`src/rtl/dot_pipeline_pkg.sv`:
```
// Shared constants and helpers for the dot-product pipeline.
// Optional macro DOT_PIPELINE_SIGNED_EN selects two's-complement operands.
package dot_pipeline_pkg;

  function automatic int clog2(input int v);
    int r;
    r = 0;
    while ((1 << r) < v) r++;
    return r;
  endfunction

  localparam int DEF_WIDTH = 8;
  localparam int DEF_LANES = 2;
  localparam int DEF_ACC_W =
    2 * DEF_WIDTH + clog2(DEF_LANES) + 8;

  // Partial-sum width at tree level lvl for product width pw.
  function automatic int lvl_w(input int pw, input int lvl);
    return pw + lvl;
  endfunction

`ifdef DOT_PIPELINE_SIGNED_EN
  localparam bit SIGNED_EN = 1'b1;
`else
  localparam bit SIGNED_EN = 1'b0;
`endif

endpackage

```
`src/rtl/dot_pipeline_adder_tree.sv`:
```
// Registered binary adder tree; one register level per pairing step.
// Ports: clk, rst_n, en, clear, in_valid/in_last, lanes in; out_valid/out_last, sum out.
module dot_pipeline_adder_tree
  import dot_pipeline_pkg::*;
#(
  parameter int IW = 16,
  parameter int LANES = 2,
  localparam int D = clog2(LANES),
  localparam int OW = lvl_w(IW, D)
) (
  input  logic                clk,
  input  logic                rst_n,
  input  logic                en,
  input  logic                clear,
  input  logic                in_valid,
  input  logic                in_last,
  input  logic [LANES*IW-1:0] lanes,
  output logic                out_valid,
  output logic                out_last,
  output logic [OW-1:0]       sum
);

  for (genvar l = 0; l <= D; l++) begin : lv
    localparam int N = LANES >> l;
    localparam int LW = lvl_w(IW, l);
    logic [N*LW-1:0] s;
    logic            v;
    logic            t;

    if (l == 0) begin : g_in
      assign s = lanes;
      assign v = in_valid;
      assign t = in_last;
    end else begin : g_add
      logic [N*LW-1:0] d;
      for (genvar j = 0; j < N; j++) begin : pr
        logic [LW-2:0] x;
        logic [LW-2:0] y;
        assign x = lv[l-1].s[(2*j)*(LW-1) +: LW-1];
        assign y = lv[l-1].s[(2*j+1)*(LW-1) +: LW-1];
        assign d[j*LW +: LW] =
          {SIGNED_EN & x[LW-2], x} +
          {SIGNED_EN & y[LW-2], y};
      end

      always_ff @(posedge clk or negedge rst_n) begin
        if (!rst_n) begin
          s <= '0;
          v <= 1'b0;
          t <= 1'b0;
        end else if (clear) begin
          v <= 1'b0;
          t <= 1'b0;
        end else if (en) begin
          s <= d;
          v <= lv[l-1].v;
          t <= lv[l-1].t;
        end
      end
    end
  end

  assign sum       = lv[D].s;
  assign out_valid = lv[D].v;
  assign out_last  = lv[D].t;

endmodule

```
`src/rtl/dot_pipeline.sv`:
```
// LANES-wide multiply/adder-tree/accumulate pipeline with valid/ready and flush.
// Ports: clk, rst_n, flush, in_* beat (valid/ready/a/b/last), out_* result (valid/ready/data).
// DOT_PIPELINE_SIGNED_EN selects signed operands.
module dot_pipeline
  import dot_pipeline_pkg::*;
#(
  parameter int WIDTH = DEF_WIDTH,
  parameter int LANES = DEF_LANES,
  parameter int ACC_W = 2 * WIDTH + clog2(LANES) + 8
) (
  input  logic                   clk,
  input  logic                   rst_n,
  input  logic                   flush,
  input  logic                   in_valid,
  output logic                   in_ready,
  input  logic [LANES*WIDTH-1:0] in_a,
  input  logic [LANES*WIDTH-1:0] in_b,
  input  logic                   in_last,
  output logic                   out_valid,
  input  logic                   out_ready,
  output logic [ACC_W-1:0]       out_data
);

  localparam int PW = 2 * WIDTH;
  localparam int D  = clog2(LANES);
  localparam int TW = lvl_w(PW, D);

  logic stall;
  assign stall    = out_valid && !out_ready;
  assign in_ready = !stall;

  logic [LANES*PW-1:0] prod;
  logic [LANES*PW-1:0] p_q;
  logic                v1;
  logic                l1;

  for (genvar i = 0; i < LANES; i++) begin : mul
    logic [WIDTH-1:0] a;
    logic [WIDTH-1:0] b;
    logic [PW-1:0]    ax;
    logic [PW-1:0]    bx;
    assign a  = in_a[i*WIDTH +: WIDTH];
    assign b  = in_b[i*WIDTH +: WIDTH];
    // Low PW bits of the extended product are exact in both builds.
    assign ax = {{WIDTH{SIGNED_EN & a[WIDTH-1]}}, a};
    assign bx = {{WIDTH{SIGNED_EN & b[WIDTH-1]}}, b};
    assign prod[i*PW +: PW] = ax * bx;
  end

  always_ff @(posedge clk or negedge rst_n) begin
    if (!rst_n) begin
      p_q <= '0;
      v1  <= 1'b0;
      l1  <= 1'b0;
    end else if (flush) begin
      v1 <= 1'b0;
      l1 <= 1'b0;
    end else if (!stall) begin
      p_q <= prod;
      v1  <= in_valid;
      l1  <= in_last;
    end
  end

  logic          t_valid;
  logic          t_last;
  logic [TW-1:0] t_sum;

  dot_pipeline_adder_tree #(
    .IW    (PW),
    .LANES (LANES)
  ) u_tree (
    .clk       (clk),
    .rst_n     (rst_n),
    .en        (!stall),
    .clear     (flush),
    .in_valid  (v1),
    .in_last   (l1),
    .lanes     (p_q),
    .out_valid (t_valid),
    .out_last  (t_last),
    .sum       (t_sum)
  );

  logic [ACC_W-1:0] t_ext;
  logic [ACC_W-1:0] acc_q;
  logic [ACC_W-1:0] sum;

  if (ACC_W > TW) begin : g_ext
    assign t_ext = {{(ACC_W-TW){SIGNED_EN & t_sum[TW-1]}}, t_sum};
  end else if (ACC_W == TW) begin : g_eq
    assign t_ext = t_sum;
  end else begin : g_trunc
    assign t_ext = t_sum[ACC_W-1:0];
  end

  assign sum = acc_q + t_ext;

  // When not stalled, any held result is being consumed this cycle,
  // so out_valid reflects only whether a new result lands.
  always_ff @(posedge clk or negedge rst_n) begin
    if (!rst_n) begin
      acc_q     <= '0;
      out_valid <= 1'b0;
      out_data  <= '0;
    end else if (flush) begin
      acc_q     <= '0;
      out_valid <= 1'b0;
    end else if (!stall) begin
      out_valid <= t_valid && t_last;
      if (t_valid) begin
        if (t_last) begin
          out_data <= sum;
          acc_q    <= '0;
        end else begin
          acc_q <= sum;
        end
      end
    end
  end

endmodule

```
`config.mk`:
```
export PLATFORM = asap7
export DESIGN_NAME = dot_pipeline
export DESIGN_NICKNAME = d
export VERILOG_FILES = /design/src/rtl/dot_pipeline_pkg.sv /design/src/rtl/dot_pipeline_adder_tree.sv /design/src/rtl/dot_pipeline.sv
export SDC_FILE = /design/constraint.sdc
export NUM_CORES = 1
export LEC_CHECK = 0
export ABC_AREA = 1
export BUFFER_PORTS_ARGS = -buffer_cell BUFx3_ASAP7_75t_R
export CAP_MARGIN = 20
export CORE_MARGIN = 2.5
export CORE_UTILIZATION = 50
export CORNER = TC
export DETAILED_ROUTE_END_ITERATION = 6
export MAX_ROUTING_LAYER = M5
export PLACE_DENSITY_LB_ADDON = 0.08
export SLEW_MARGIN = 0
export SYNTH_ARGS = -nofsm -noshare
export SYNTH_HDL_FRONTEND = slang
export SYNTH_SLANG_ARGS = --single-unit
```
`constraint.sdc`:
```
# times in ps, capacitances in fF
create_clock -name clk -period 560 [get_ports clk]
set_input_delay 84 -clock clk [delete_from_list [all_inputs] [get_ports clk]]
set_output_delay 84 -clock clk [all_outputs]
set_load 2 [all_outputs]
```
==> impl_metrics.toml, run 1 <==
[run_status]
status = "finished clean"

[timing]
worst_pin_slew_ps = 195.5
slew_headroom_pct = 38.89
hold_violations = 0
fmax_mhz = 1792
finClkSkew_ps = 6.782
setup-tns-final_ps = 0
min_period_ps = 558.2
finalMaxSlewViolations = 0
setup_viol = 0
post-route-period-util_pct = 99.67
grt_setup_unrepaired = "true"

[finish]
mostFrequentLayoutCells = "INVx1 (209), BUFx3 (203), AND2x2 (120)"
fin_util_pct = 62.36
synthToLayoutAreaGrowth_pct = 21.23
num_antenna_cells = 0
fill_cells = 1583
drive_above_1_share_pct = 37.62
layout_commonest_cell = "INVx1"
final_cells = 1560
design_area_um2 = 172.5
ff_latch_area_um2 = 39.42
multiInputGateArea_um2 = 91.33
nNetsFinal = 1551

[synthesis]
syn-cell-area_um2 = 142.3
synthCells = 1136
yosysTopAreaCell = "DFFASRHQNx1"
yosys.area.top_type_share_pct = 27.71
ys_ff_latch = 104
yosysWarnings = 1
synth_area_per_cell_um2 = 0.1252
ys_seq_area_share_pct = 27.71
synth_cell_type_count = 39
synth_area_leaders = "DFFASRHQNx1 (28%), FAx1 (11%), XOR2x2 (9.8%), AND2x2 (8.7%), NOR2x1 (6.9%)"

[worst_setup_path]
critPathLaunch = "p_q[16]$_DFFE_PN0P_"
r2r_start = "p_q[16]$_DFFE_PN0P_"
cp_slowest_stage_delay_ps = 67
cp.arrival_ps = 607
cp_max_fo = 3
path_class = "reg -> reg"
start_kind = "flip-flop"
required_ps = 609
path_buf_inv = 4
path_cells = "NOR2x1, FAx1, INVx1, FAx1, INVx1, AO21x1, OA21x2, NOR2x1, INVx2, AO221x1, OA21x2, FAx1, OA22x2, AO22x2, FAx1, INVx1, AO21x1, OA211x2, AO21x1, XOR2x2, AO21x1"
crit_path_end_kind = "flip-flop"
cpMaxStageDelayCell = "DFFASRHQNx1"
cpLargestDelayFamily = "compound AO/OA/AOI/OAI gates"

[grt]
grt_pass1_wl_mm = 4.166
grt_pass1_vias = 8893
grtUsageTotal_pct = 8.238
grt-ovfl-total = 0
grt_max_degree = 81

[clock_tree]
clock_latency_ps = 69
numCtsBuffers = 9
clockBufferDepth = 2
h-tree-depth = 3
clk_pin_slew_ps = 31
cts_root_buf = "BUFx4"
cts_tree = "done"
cts_sinks = 104

[pwr]
p_int_uw = 822.9
switching_share_pct = 40.50
p_total_uw = 1383
p_per_area_mw_per_mm2 = 8020
pwr-share-clk_pct = 8.1
ir_drop_uv = 2411
power_frac_seq_pct = 23.6
p_switching_uw = 560.3
p_comb_share_pct = 68.2
p_leak_uw = 0.1283

[placed_design]
dp_cells = 1524
place_area_um2 = 166.7
hpwlAfterDp_mm = 2.079
routabilityCongestion = 0.5703
port_buffers = 64

[die]
die_y_um = 21.87
fp.dieW_um = 21.87
coreArea_um2 = 276.6
core.rowCount = 61
start_util_pct = 51.44
die_area_um2 = 478.2
ios = 65

[route]
wl_per_cell_um = 1.551
avgViaCountPerCell = 5.922
ant_nets = 0
firstDrtPassIters = 4
wirelength_mm = 2.420
drcViolationCount = 0
vias = 9238
first_iter_violations = 178

[flow_run]
drv_cap = 0

[min_path]
hp-class = "in -> async"
## final timing paths
path                                              end  slack (ps)  depth (start not counted)
hold / removal               out_data[24]$_DFFE_PN0P_          15                          2
hold reg to reg                 acc_q[19]$_DFFE_PN0P_          57                          1
max in group asynchronous         p_q[25]$_DFFE_PN0P_         437                          4
setup / recovery           u_tree.sum[15]$_DFFE_PN0P_           2                         21
min in group clk                       v1$_DFFE_PN0P_          31                          2
setup reg to reg           u_tree.sum[15]$_DFFE_PN0P_           2                         21
## sequential cells by signal, summed over array words and instances, names as in the netlist
name	cells
p_q	32
acc_q	25
out_data	25
u_tree.sum	17
l1	1
out_valid	1
u_tree.out_last	1
u_tree.out_valid	1
v1	1
## cell usage after synthesis
master,n
XOR2x2,87
NOR2x1,112
OAI21x1,28
NAND2x1,83
OR2x2,3
OR3x1,9
OA21x2,22
INVx1,212
AOI22x1,1
AOI21x1,19
MAJx2,2
OA211x2,6
BUFx3,4
OR3x2,1
INVx2,2
BUFx2,40
OR2x4,1
AND2x2,142
OAI22x1,15
DFFASRHQNx1,104
NAND2x2,4
XNOR2x1,6
NOR2x2,1
AOI211x1,1
XOR2x1,4
AND4x1,2
XNOR2x2,14
AO221x1,1
OA22x2,1
BUFx4f,1
INVx3,2
TIEHIx1,1
AO21x1,79
AO22x1,27
AND3x1,10
INVx4,1
NAND3x1,2
FAx1,80
AO32x1,6
## power by group through the flow
stage / clock network (uW) / logic [uW] / registers [uW]
finish: 112 / 944 / 327
global route: 121 / 997 / 332
global placement: 0 / 927 / 333
floorplan: 0 / 742 / 325
CTS: 115 / 937 / 328
detailed placement: 0 / 933 / 334
## metrics by stage
stage | setup WS, ps | hold WS, ps
floorplan | -52.67 | 55.86
global placement | -74.35 | 57.43
detailed placement | -81.57 | 58.48
CTS | -0.4638 | 29.13
global route | -20.86 | 10.44
finish | 1.835 | 15.50
## area by class of cell
cell class / instances / area share [%]
flip-flops and latches: 104 / 22.86
inverters: 217 / 5.604
clock inverters: 5 / 0.2198
tie cells: 104 / 2.637
well taps: 122 / 2.063
multi-input cells: 769 / 52.95
repair buffers: 228 / 12.99
clock buffers: 11 / 0.6762
## metal layers
layer  wire length (um)  global-route usage (%)  vias to the layer above
M7                    0                       -                        -
M6                    0                       -                        0
M5                   36                  0.9624                        0
M4                  178                   1.762                       29
M3                 1219                   13.14                      270
M2                  986                   14.74                     5171
M1                    -                       -                     3768
## cell families after synthesis
family,share of synthesized area (%)
buffers and inverters,9.141
XOR/XNOR,12.62
AO/OA/AOI/OAI,15.73
other,0.03074
AND/OR/NAND/NOR,23.11
flip-flops,27.71
adder cells (fa/ha/maj),11.66
## repair_timing
item / 4_1_cts / 5_1_grt
endpoints found under the setup margin: 4 / 12
endpoints found under the hold margin: 0 / 1
setup buffers: 3 / 14
gates resized for setup: 0 / 41
pin swaps: 4 / 48
hold buffers: 0 / 1
gates cloned: 0 / 0
## worst register-to-register path, stage delays in order (launching register included)
cell and delay (ps):
DFFASRHQNx1 67, NOR2x1 21, FAx1 20, INVx1 18, FAx1 19, INVx1 17
AO21x1 23, OA21x2 24, NOR2x1 11, INVx2 11, AO221x1 24, OA21x2 26
FAx1 29, OA22x2 33, AO22x2 29, FAx1 22, INVx1 17, AO21x1 23
OA211x2 35, AO21x1 24, XOR2x2 33, AO21x1 17
(Power assumes the default switching activity.)
==> inputs of run 2 (changes only) <==
--- a/config.mk
+++ b/config.mk
@@ -5,7 +5,7 @@
 export SDC_FILE = /design/constraint.sdc
 export NUM_CORES = 1
 export LEC_CHECK = 0
-export ABC_AREA = 1
+export ABC_AREA = 0
 export BUFFER_PORTS_ARGS = -buffer_cell BUFx3_ASAP7_75t_R
 export CAP_MARGIN = 20
 export CORE_MARGIN = 2.5
@@ -14,6 +14,7 @@
 export DETAILED_ROUTE_END_ITERATION = 6
 export MAX_ROUTING_LAYER = M5
 export PLACE_DENSITY_LB_ADDON = 0.08
+export REMOVE_ABC_BUFFERS = 1
 export SLEW_MARGIN = 0
 export SYNTH_ARGS = -nofsm -noshare
 export SYNTH_HDL_FRONTEND = slang
==> run 2 against run 1 <==
  * The run now ends with setup timing unresolved
  * Count of clock-buffer cells in the layout did not move
  * Wire length increased by 9.8%
  * Sequential power is 2% higher
  * Clock skew shrank 0.73 ps
  * Die area rose by 2.8%
  * Critical path depth up 1
  * First-iteration DRC count is 2.8% higher
  * Global-route usage increased by 0.48 points
  * Synthesized area rose by 3.7%
  * Combinational power increased by 18%
  * Critical path type unchanged
  * Largest power group unchanged
==> impl_metrics.toml, run 2 <==
[grt]
grt_pass1_wl_mm = 4.465
grtUsageTotal_pct = 8.716
grt_max_degree = 75
grt_pass1_vias = 9449
grt-ovfl-total = 0

[die]
ios = 65
coreArea_um2 = 286.6
die_area_um2 = 491.7
fp.dieW_um = 22.18
die_y_um = 22.18
start_util_pct = 51.48
core.rowCount = 62

[synthesis]
synth_common_cells = "INVx1 (166), AND2x2 (144), DFFASRHQNx1 (104)"
yosysMostFrequentCell = "INVx1"
yosysWarnings = 1
yosys.area.top_type_share_pct = 26.73
syn-cell-area_um2 = 147.5
synth_area_leaders = "DFFASRHQNx1 (27%), FAx1 (11%), XNOR2x2 (9.2%), AND2x2 (8.5%), XOR2x2 (5.2%)"
synth_comb_area_leader = "simple AND/OR/NAND/NOR gates"
synthCells = 1119
ys.flop_type = "DFFASRHQNx1"
synth_compound_area_share_pct = 14.98
yosys.area_share.simple_pct = 20.38
yosysTopAreaCell = "DFFASRHQNx1"
ys_ff_latch = 104
synth_area_per_cell_um2 = 0.1318
synth_cell_type_count = 38
synthAdderAreaFrac_pct = 15.70
synth_xor_area_share_pct = 14.94
synthArstFlopShare_pct = 100.0
ys_seq_area_share_pct = 26.73

[clock_tree]
clockBufferDepth = 2
cts_hold_buf = 0
numCtsBuffers = 9
cts_sinks = 104
cts_root_buf = "BUFx4"
clock_latency_ps = 68
h-tree-depth = 3
cts_tree = "done"
clk_pin_slew_ps = 32

[worst_setup_path]
cp_slowest_stage_delay_ps = 71
cpMaxStageDelayCell = "DFFASRHQNx1"
crit_path_end_kind = "flip-flop"
r2r_slack_ps = -77
start_kind = "flip-flop"
cp.arrival_ps = 686
cp_max_fo = 2
required_ps = 608
crit_top_cell = "MAJx2"
path_class = "reg -> reg"
path_buf_inv = 4
path_cells = "NOR2x1, FAx1, INVx1, FAx1, MAJx2, MAJx2, MAJx2, MAJx2, MAJx2, MAJx2, INVx2, FAx1, MAJx2, MAJx2, FAx1, INVx1, FAx1, INVx1, MAJx2, AO21x1, OA211x2, AOI21x1"
cpLargestDelayFamily = "adder cells"

[flow_run]
drv_cap = 0

[pwr]
ir_drop_uv = 2679
pwr-share-clk_pct = 7.8
power_frac_seq_pct = 21.3
p_comb_share_pct = 70.9
p_leak_uw = 0.1432
p_per_area_mw_per_mm2 = 8632
switching_share_pct = 37.85
p_switching_uw = 591.7
p_total_uw = 1563
p_int_uw = 971.4

[timing]
hold_violations = 0
post-route-period-util_pct = 113.8
finalMaxSlewViolations = 0
min_period_ps = 637.4
worst_slack_ps = -77.38
slew_headroom_pct = 43.84
worst_pin_slew_ps = 179.7
fmax_mhz = 1569
setup_viol = 7
grt_setup_unrepaired = "true"
finClkSkew_ps = 6.056

[finish]
largest_register_ffs = 32
fill_cells = 1607
num_antenna_cells = 0
ff_latch_area_um2 = 39.42
nNetsFinal = 1557
mostFrequentLayoutCells = "BUFx3 (219), INVx1 (163), AND2x2 (124)"
drive_above_1_share_pct = 49.31
multiInputGateArea_um2 = 98.76
layout_commonest_cell = "BUFx3"
top_register = "p_q"
fin_util_pct = 63.20
top_regs = "p_q x32, acc_q x25, out_data x25"
synthToLayoutAreaGrowth_pct = 22.77

[placed_design]
routabilityCongestion = 0.6005
port_buffers = 64
hpwlAfterDp_mm = 2.172
pre_cts_ws_ps = -134.5

[route]
first_iter_violations = 183
ant_nets = 0
firstDrtPassIters = 3
wirelength_mm = 2.656
drcViolationCount = 0
wl_per_cell_um = 1.694
vias = 9970
avgViaCountPerCell = 6.358

[min_path]
hp-class = "in -> async"

[run_status]
violations = "setup timing"
status = "finished with violations"
run 2: changes by cell type after synthesis, moves of 7 or more:
cell,before,now
OA22x2,1,8
OAI21x1,28,13
AO21x1,79,61
NAND2x1,83,63
XOR2x2,87,48
INVx1,212,166
OR2x2,3,27
NOR2x1,112,41
XNOR2x2,14,85
MAJx2,2,52
AO22x1,27,4
OA21x2,22,53
AND3x1,10,31
run 2: routing by layer:
| metal | wire length [um] | share of wire, % | track usage, % | up-vias |
|---|---|---|---|---|
| M7 | 0 | 0 | - | - |
| M6 | 0 | 0 | - | 0 |
| M5 | 58 | 2.2 | 1.485 | 0 |
| M4 | 159 | 6.0 | 1.201 | 47 |
| M3 | 1337 | 50 | 14.01 | 331 |
| M2 | 1101 | 41 | 15.61 | 5674 |
| M1 | - | - | - | 3918 |
run 2: final timing paths:
| kind | from | end | cells past startpoint |
|---|---|---|---|
| setup / recovery | p_q[16]$_DFFE_PN0P_ | u_tree.sum[16]$_DFFE_PN0P_ | 22 |
| hold / removal | rst_n | out_data[24]$_DFFE_PN0P_ | 1 |
| setup reg to reg | p_q[16]$_DFFE_PN0P_ | u_tree.sum[16]$_DFFE_PN0P_ | 22 |
| hold reg to reg | acc_q[18]$_DFFE_PN0P_ | acc_q[18]$_DFFE_PN0P_ | 1 |
| max in group asynchronous | rst_n | acc_q[4]$_DFFE_PN0P_ | 2 |
| min in group clk | out_ready | out_valid$_DFFE_PN0P_ | 3 |
run 2: area by class of cell:
cell class              count  area share (%)
clock inverters             5          0.3784
flip-flops and latches    104           21.77
repair buffers            252           14.07
inverters                 166           4.033
clock buffers              11          0.7004
tie cells                 104           2.512
well taps                 124           1.997
multi-input cells         802           54.54
run 2: cells by family (layout without fill, tap and decap cells):
family	after synthesis	count (layout)
fa+ha+maj	132	132
flops	104	104
buf+inv	212	434
compound gates	196	196
other cells	1	104
simple gates	337	337
xor+xnor	137	137
run 2: through the flow:
| stage | setup TNS (ps) | cells | hold slack [ps] | cell area, um2 |
|---|---|---|---|---|
| 2_1_floorplan | -1056 | 1176 | 58.54 | 148.6 |
| 5_1_grt | -456.3 | 1568 | 19.73 | 181.1 |
| 3_3_place_gp | -1288 | 1528 | 63.25 | 172.4 |
| 6_report | -276.6 | 1568 | 21.94 | 181.1 |
| 4_1_cts | -334.8 | 1564 | 40.23 | 179.2 |
| 3_5_place_dp | -1383 | 1528 | 63.72 | 172.4 |
run 2: power groups by stage:
stage	logic, uW	registers [uW]	clock network (uW)
after floorplan	837	335	0
after global placement	1060	339	0
after detailed placement	1070	340	0
after CTS	1110	334	124
after global routing	1160	339	130
final	1110	333	122
run 2: what timing repair did:
action,4_1_cts,5_1_grt
setup buffers,21,3
resized for setup,65,19
pin swaps,92,45
setup endpoints to repair,14,15
==> inputs of run 3 (changes only) <==
--- a/config.mk
+++ b/config.mk
@@ -5,11 +5,11 @@
 export SDC_FILE = /design/constraint.sdc
 export NUM_CORES = 1
 export LEC_CHECK = 0
-export ABC_AREA = 0
+export ABC_AREA = 1
 export BUFFER_PORTS_ARGS = -buffer_cell BUFx3_ASAP7_75t_R
 export CAP_MARGIN = 20
 export CORE_MARGIN = 2.5
-export CORE_UTILIZATION = 50
+export CORE_UTILIZATION = 40
 export CORNER = TC
 export DETAILED_ROUTE_END_ITERATION = 6
 export MAX_ROUTING_LAYER = M5
==> run 3 against run 2 <==
  * The flow now finishes without violations
  * Clock power hardly changed
  * Worst hold slack better by 2.0 ps
  * Clock skew is 0.63 ps lower
  * Setup slack better by 82 ps
  * Power is 10% lower
  * Critical path type unchanged
  * Global-route usage is 1.5 points lower
==> impl_metrics.toml, run 3 (same netlist as run 1, synthesis figures left out) <==
[timing]
finalMaxSlewViolations = 0
hold_violations = 0
post-route-period-util_pct = 99.11
finClkSkew_ps = 5.428
fin_hold_ws_ps = 23.96
min_period_ps = 555.0
slew_headroom_pct = 59.72
worst_pin_slew_ps = 128.9
grt_setup_unrepaired = "true"
fmax_mhz = 1802
setup_viol = 0

[worst_setup_path]
required_ps = 610
cp_max_fo = 3
path_cells = "NOR2x1, FAx1, INVx1, FAx1, INVx1, AO21x1, OA21x2, NOR2x1, INVx1, AO221x1, OA21x2, FAx1, OA22x2, AO22x2, FAx1, INVx1, AO21x1, OA211x2, AO21x1, XOR2x2, AO21x1"
cpLargestDelayFamily = "compound AO/OA/AOI/OAI gates"
cp_slowest_stage_delay_ps = 68
start_kind = "flip-flop"
rr_endpoint = "u_tree.sum[15]$_DFFE_PN0P_"
crit_path_end_kind = "flip-flop"
cpMaxStageDelayCell = "DFFASRHQNx1"
cp.arrival_ps = 605
r2r_start = "p_q[0]$_DFFE_PN0P_"
reg2reg_depth = 21
path_class = "reg -> reg"
r2r_slack_ps = 5
path_buf_inv = 4

[grt]
grt_max_degree = 79
grt-ovfl-total = 0
grt_pass1_vias = 8760
grt_pass1_wl_mm = 4.177
grtUsageTotal_pct = 7.203

[route]
avgViaCountPerCell = 5.912
first_iter_violations = 187
drt-m2-wl_mm = 1.110
wl_per_cell_um = 1.612
wl_m3_mm = 1.208
firstDrtPassIters = 2
vias = 9300
ant_nets = 0
wl_m4_um = 147
drcViolationCount = 0
wirelength_mm = 2.535

[flow_run]
drv_cap = 0

[finish]
top_register = "p_q"
final_cells = 1573
fill_cells = 1991
top_regs = "p_q x32, acc_q x25, out_data x25"
drive_above_1_share_pct = 37.63
layout_commonest_cell = "INVx1"
largest_register_ffs = 32
nNetsFinal = 1548
mostFrequentLayoutCells = "INVx1 (210), BUFx3 (199), AND2x2 (131)"
num_antenna_cells = 0
synthToLayoutAreaGrowth_pct = 21.16

[clock_tree]
cts_hold_buf = 0
cts_sinks = 104
cts_tree = "done"
clock_latency_ps = 68
numCtsBuffers = 9
clk_pin_slew_ps = 30
h-tree-depth = 3
cts_root_buf = "BUFx4"
clockBufferDepth = 2

[die]
ios = 65
fp.dieW_um = 23.86
start_util_pct = 40.64
die_y_um = 23.86
coreArea_um2 = 350.1
die_area_um2 = 569.3
core.rowCount = 69

[placed_design]
routabilityCongestion = 0.6170
hpwlAfterDp_mm = 2.133
port_buffers = 64
dp_cells = 1540

[pwr]
p_leak_uw = 0.1276
p_per_area_mw_per_mm2 = 8134
ir_drop_uv = 2200

[run_status]
status = "finished clean"

[min_path]
hp-class = "in -> async"
run 3: metal layers:
metal  part of all wire, %  GRT usage [%]  vias up
M1                       -              -     3760
M2                      44          13.38     5237
M3                      48          10.83      257
M4                     5.8          1.347       46
M5                     2.7          1.351        0
M6                       0              -        0
M7                       0              -        -
run 3: timing repair:
item	4_1_cts	5_1_grt
gates cloned	0	0
pin swaps	4	71
gates resized for setup	2	53
setup buffers	1	15
endpoints found under the setup margin	3	13
run 3: where the power goes:
group / internal (uW) / switching [uW]
Sequential: 263 / 63.9
Combinational: 529 / 427
Clock: 49.2 / 69.8
run 3: cell type report:
type | instances | area (um2) | share of cell area [%]
Timing Repair Buffer | 225 | 22.19 | 12.87
Clock buffer | 14 | 1.516 | 0.8796
Inverter | 217 | 9.652 | 5.599
Tap cell | 138 | 4.024 | 2.334
Clock inverter | 2 | 0.1458 | 0.08458
Multi-Input combinational cell | 769 | 90.88 | 52.72
Tie cell | 104 | 4.549 | 2.639
Sequential cell | 104 | 39.42 | 22.87
run 3: metrics by stage:
step	power [uW]	setup TNS, ps	utilization (%)	area (um2)	setup slack (ps)
6_report	1402	0	49.24	172.4	4.979
5_1_grt	1468	-56.52	49.24	172.4	-20.65
4_1_cts	1386	-0.4549	47.93	167.8	-0.4549
3_5_place_dp	1265	-757.6	47.42	166.0	-70.05
3_3_place_gp	1262	-735.5	47.42	166.0	-70.84
2_1_floorplan	1047	-4592	-	143.4	-112.6
run 3: how the worst max path moves through the flow:
stage                  startpoint                         end  slack (ps)  cells after the start
3_3_place_gp              in_b[2]         p_q[13]$_DFFE_PN0P_         -71                     19
5_1_grt        p_q[0]$_DFFE_PN0P_  u_tree.sum[15]$_DFFE_PN0P_         -21                     21
6_report       p_q[0]$_DFFE_PN0P_  u_tree.sum[15]$_DFFE_PN0P_           5                     21
2_1_floorplan           out_ready         p_q[27]$_DFFE_PN0P_        -113                      6
4_1_cts        p_q[0]$_DFFE_PN0P_  u_tree.sum[15]$_DFFE_PN0P_        -0.5                     21
3_5_place_dp             in_b[10]         p_q[27]$_DFFE_PN0P_         -70                     20
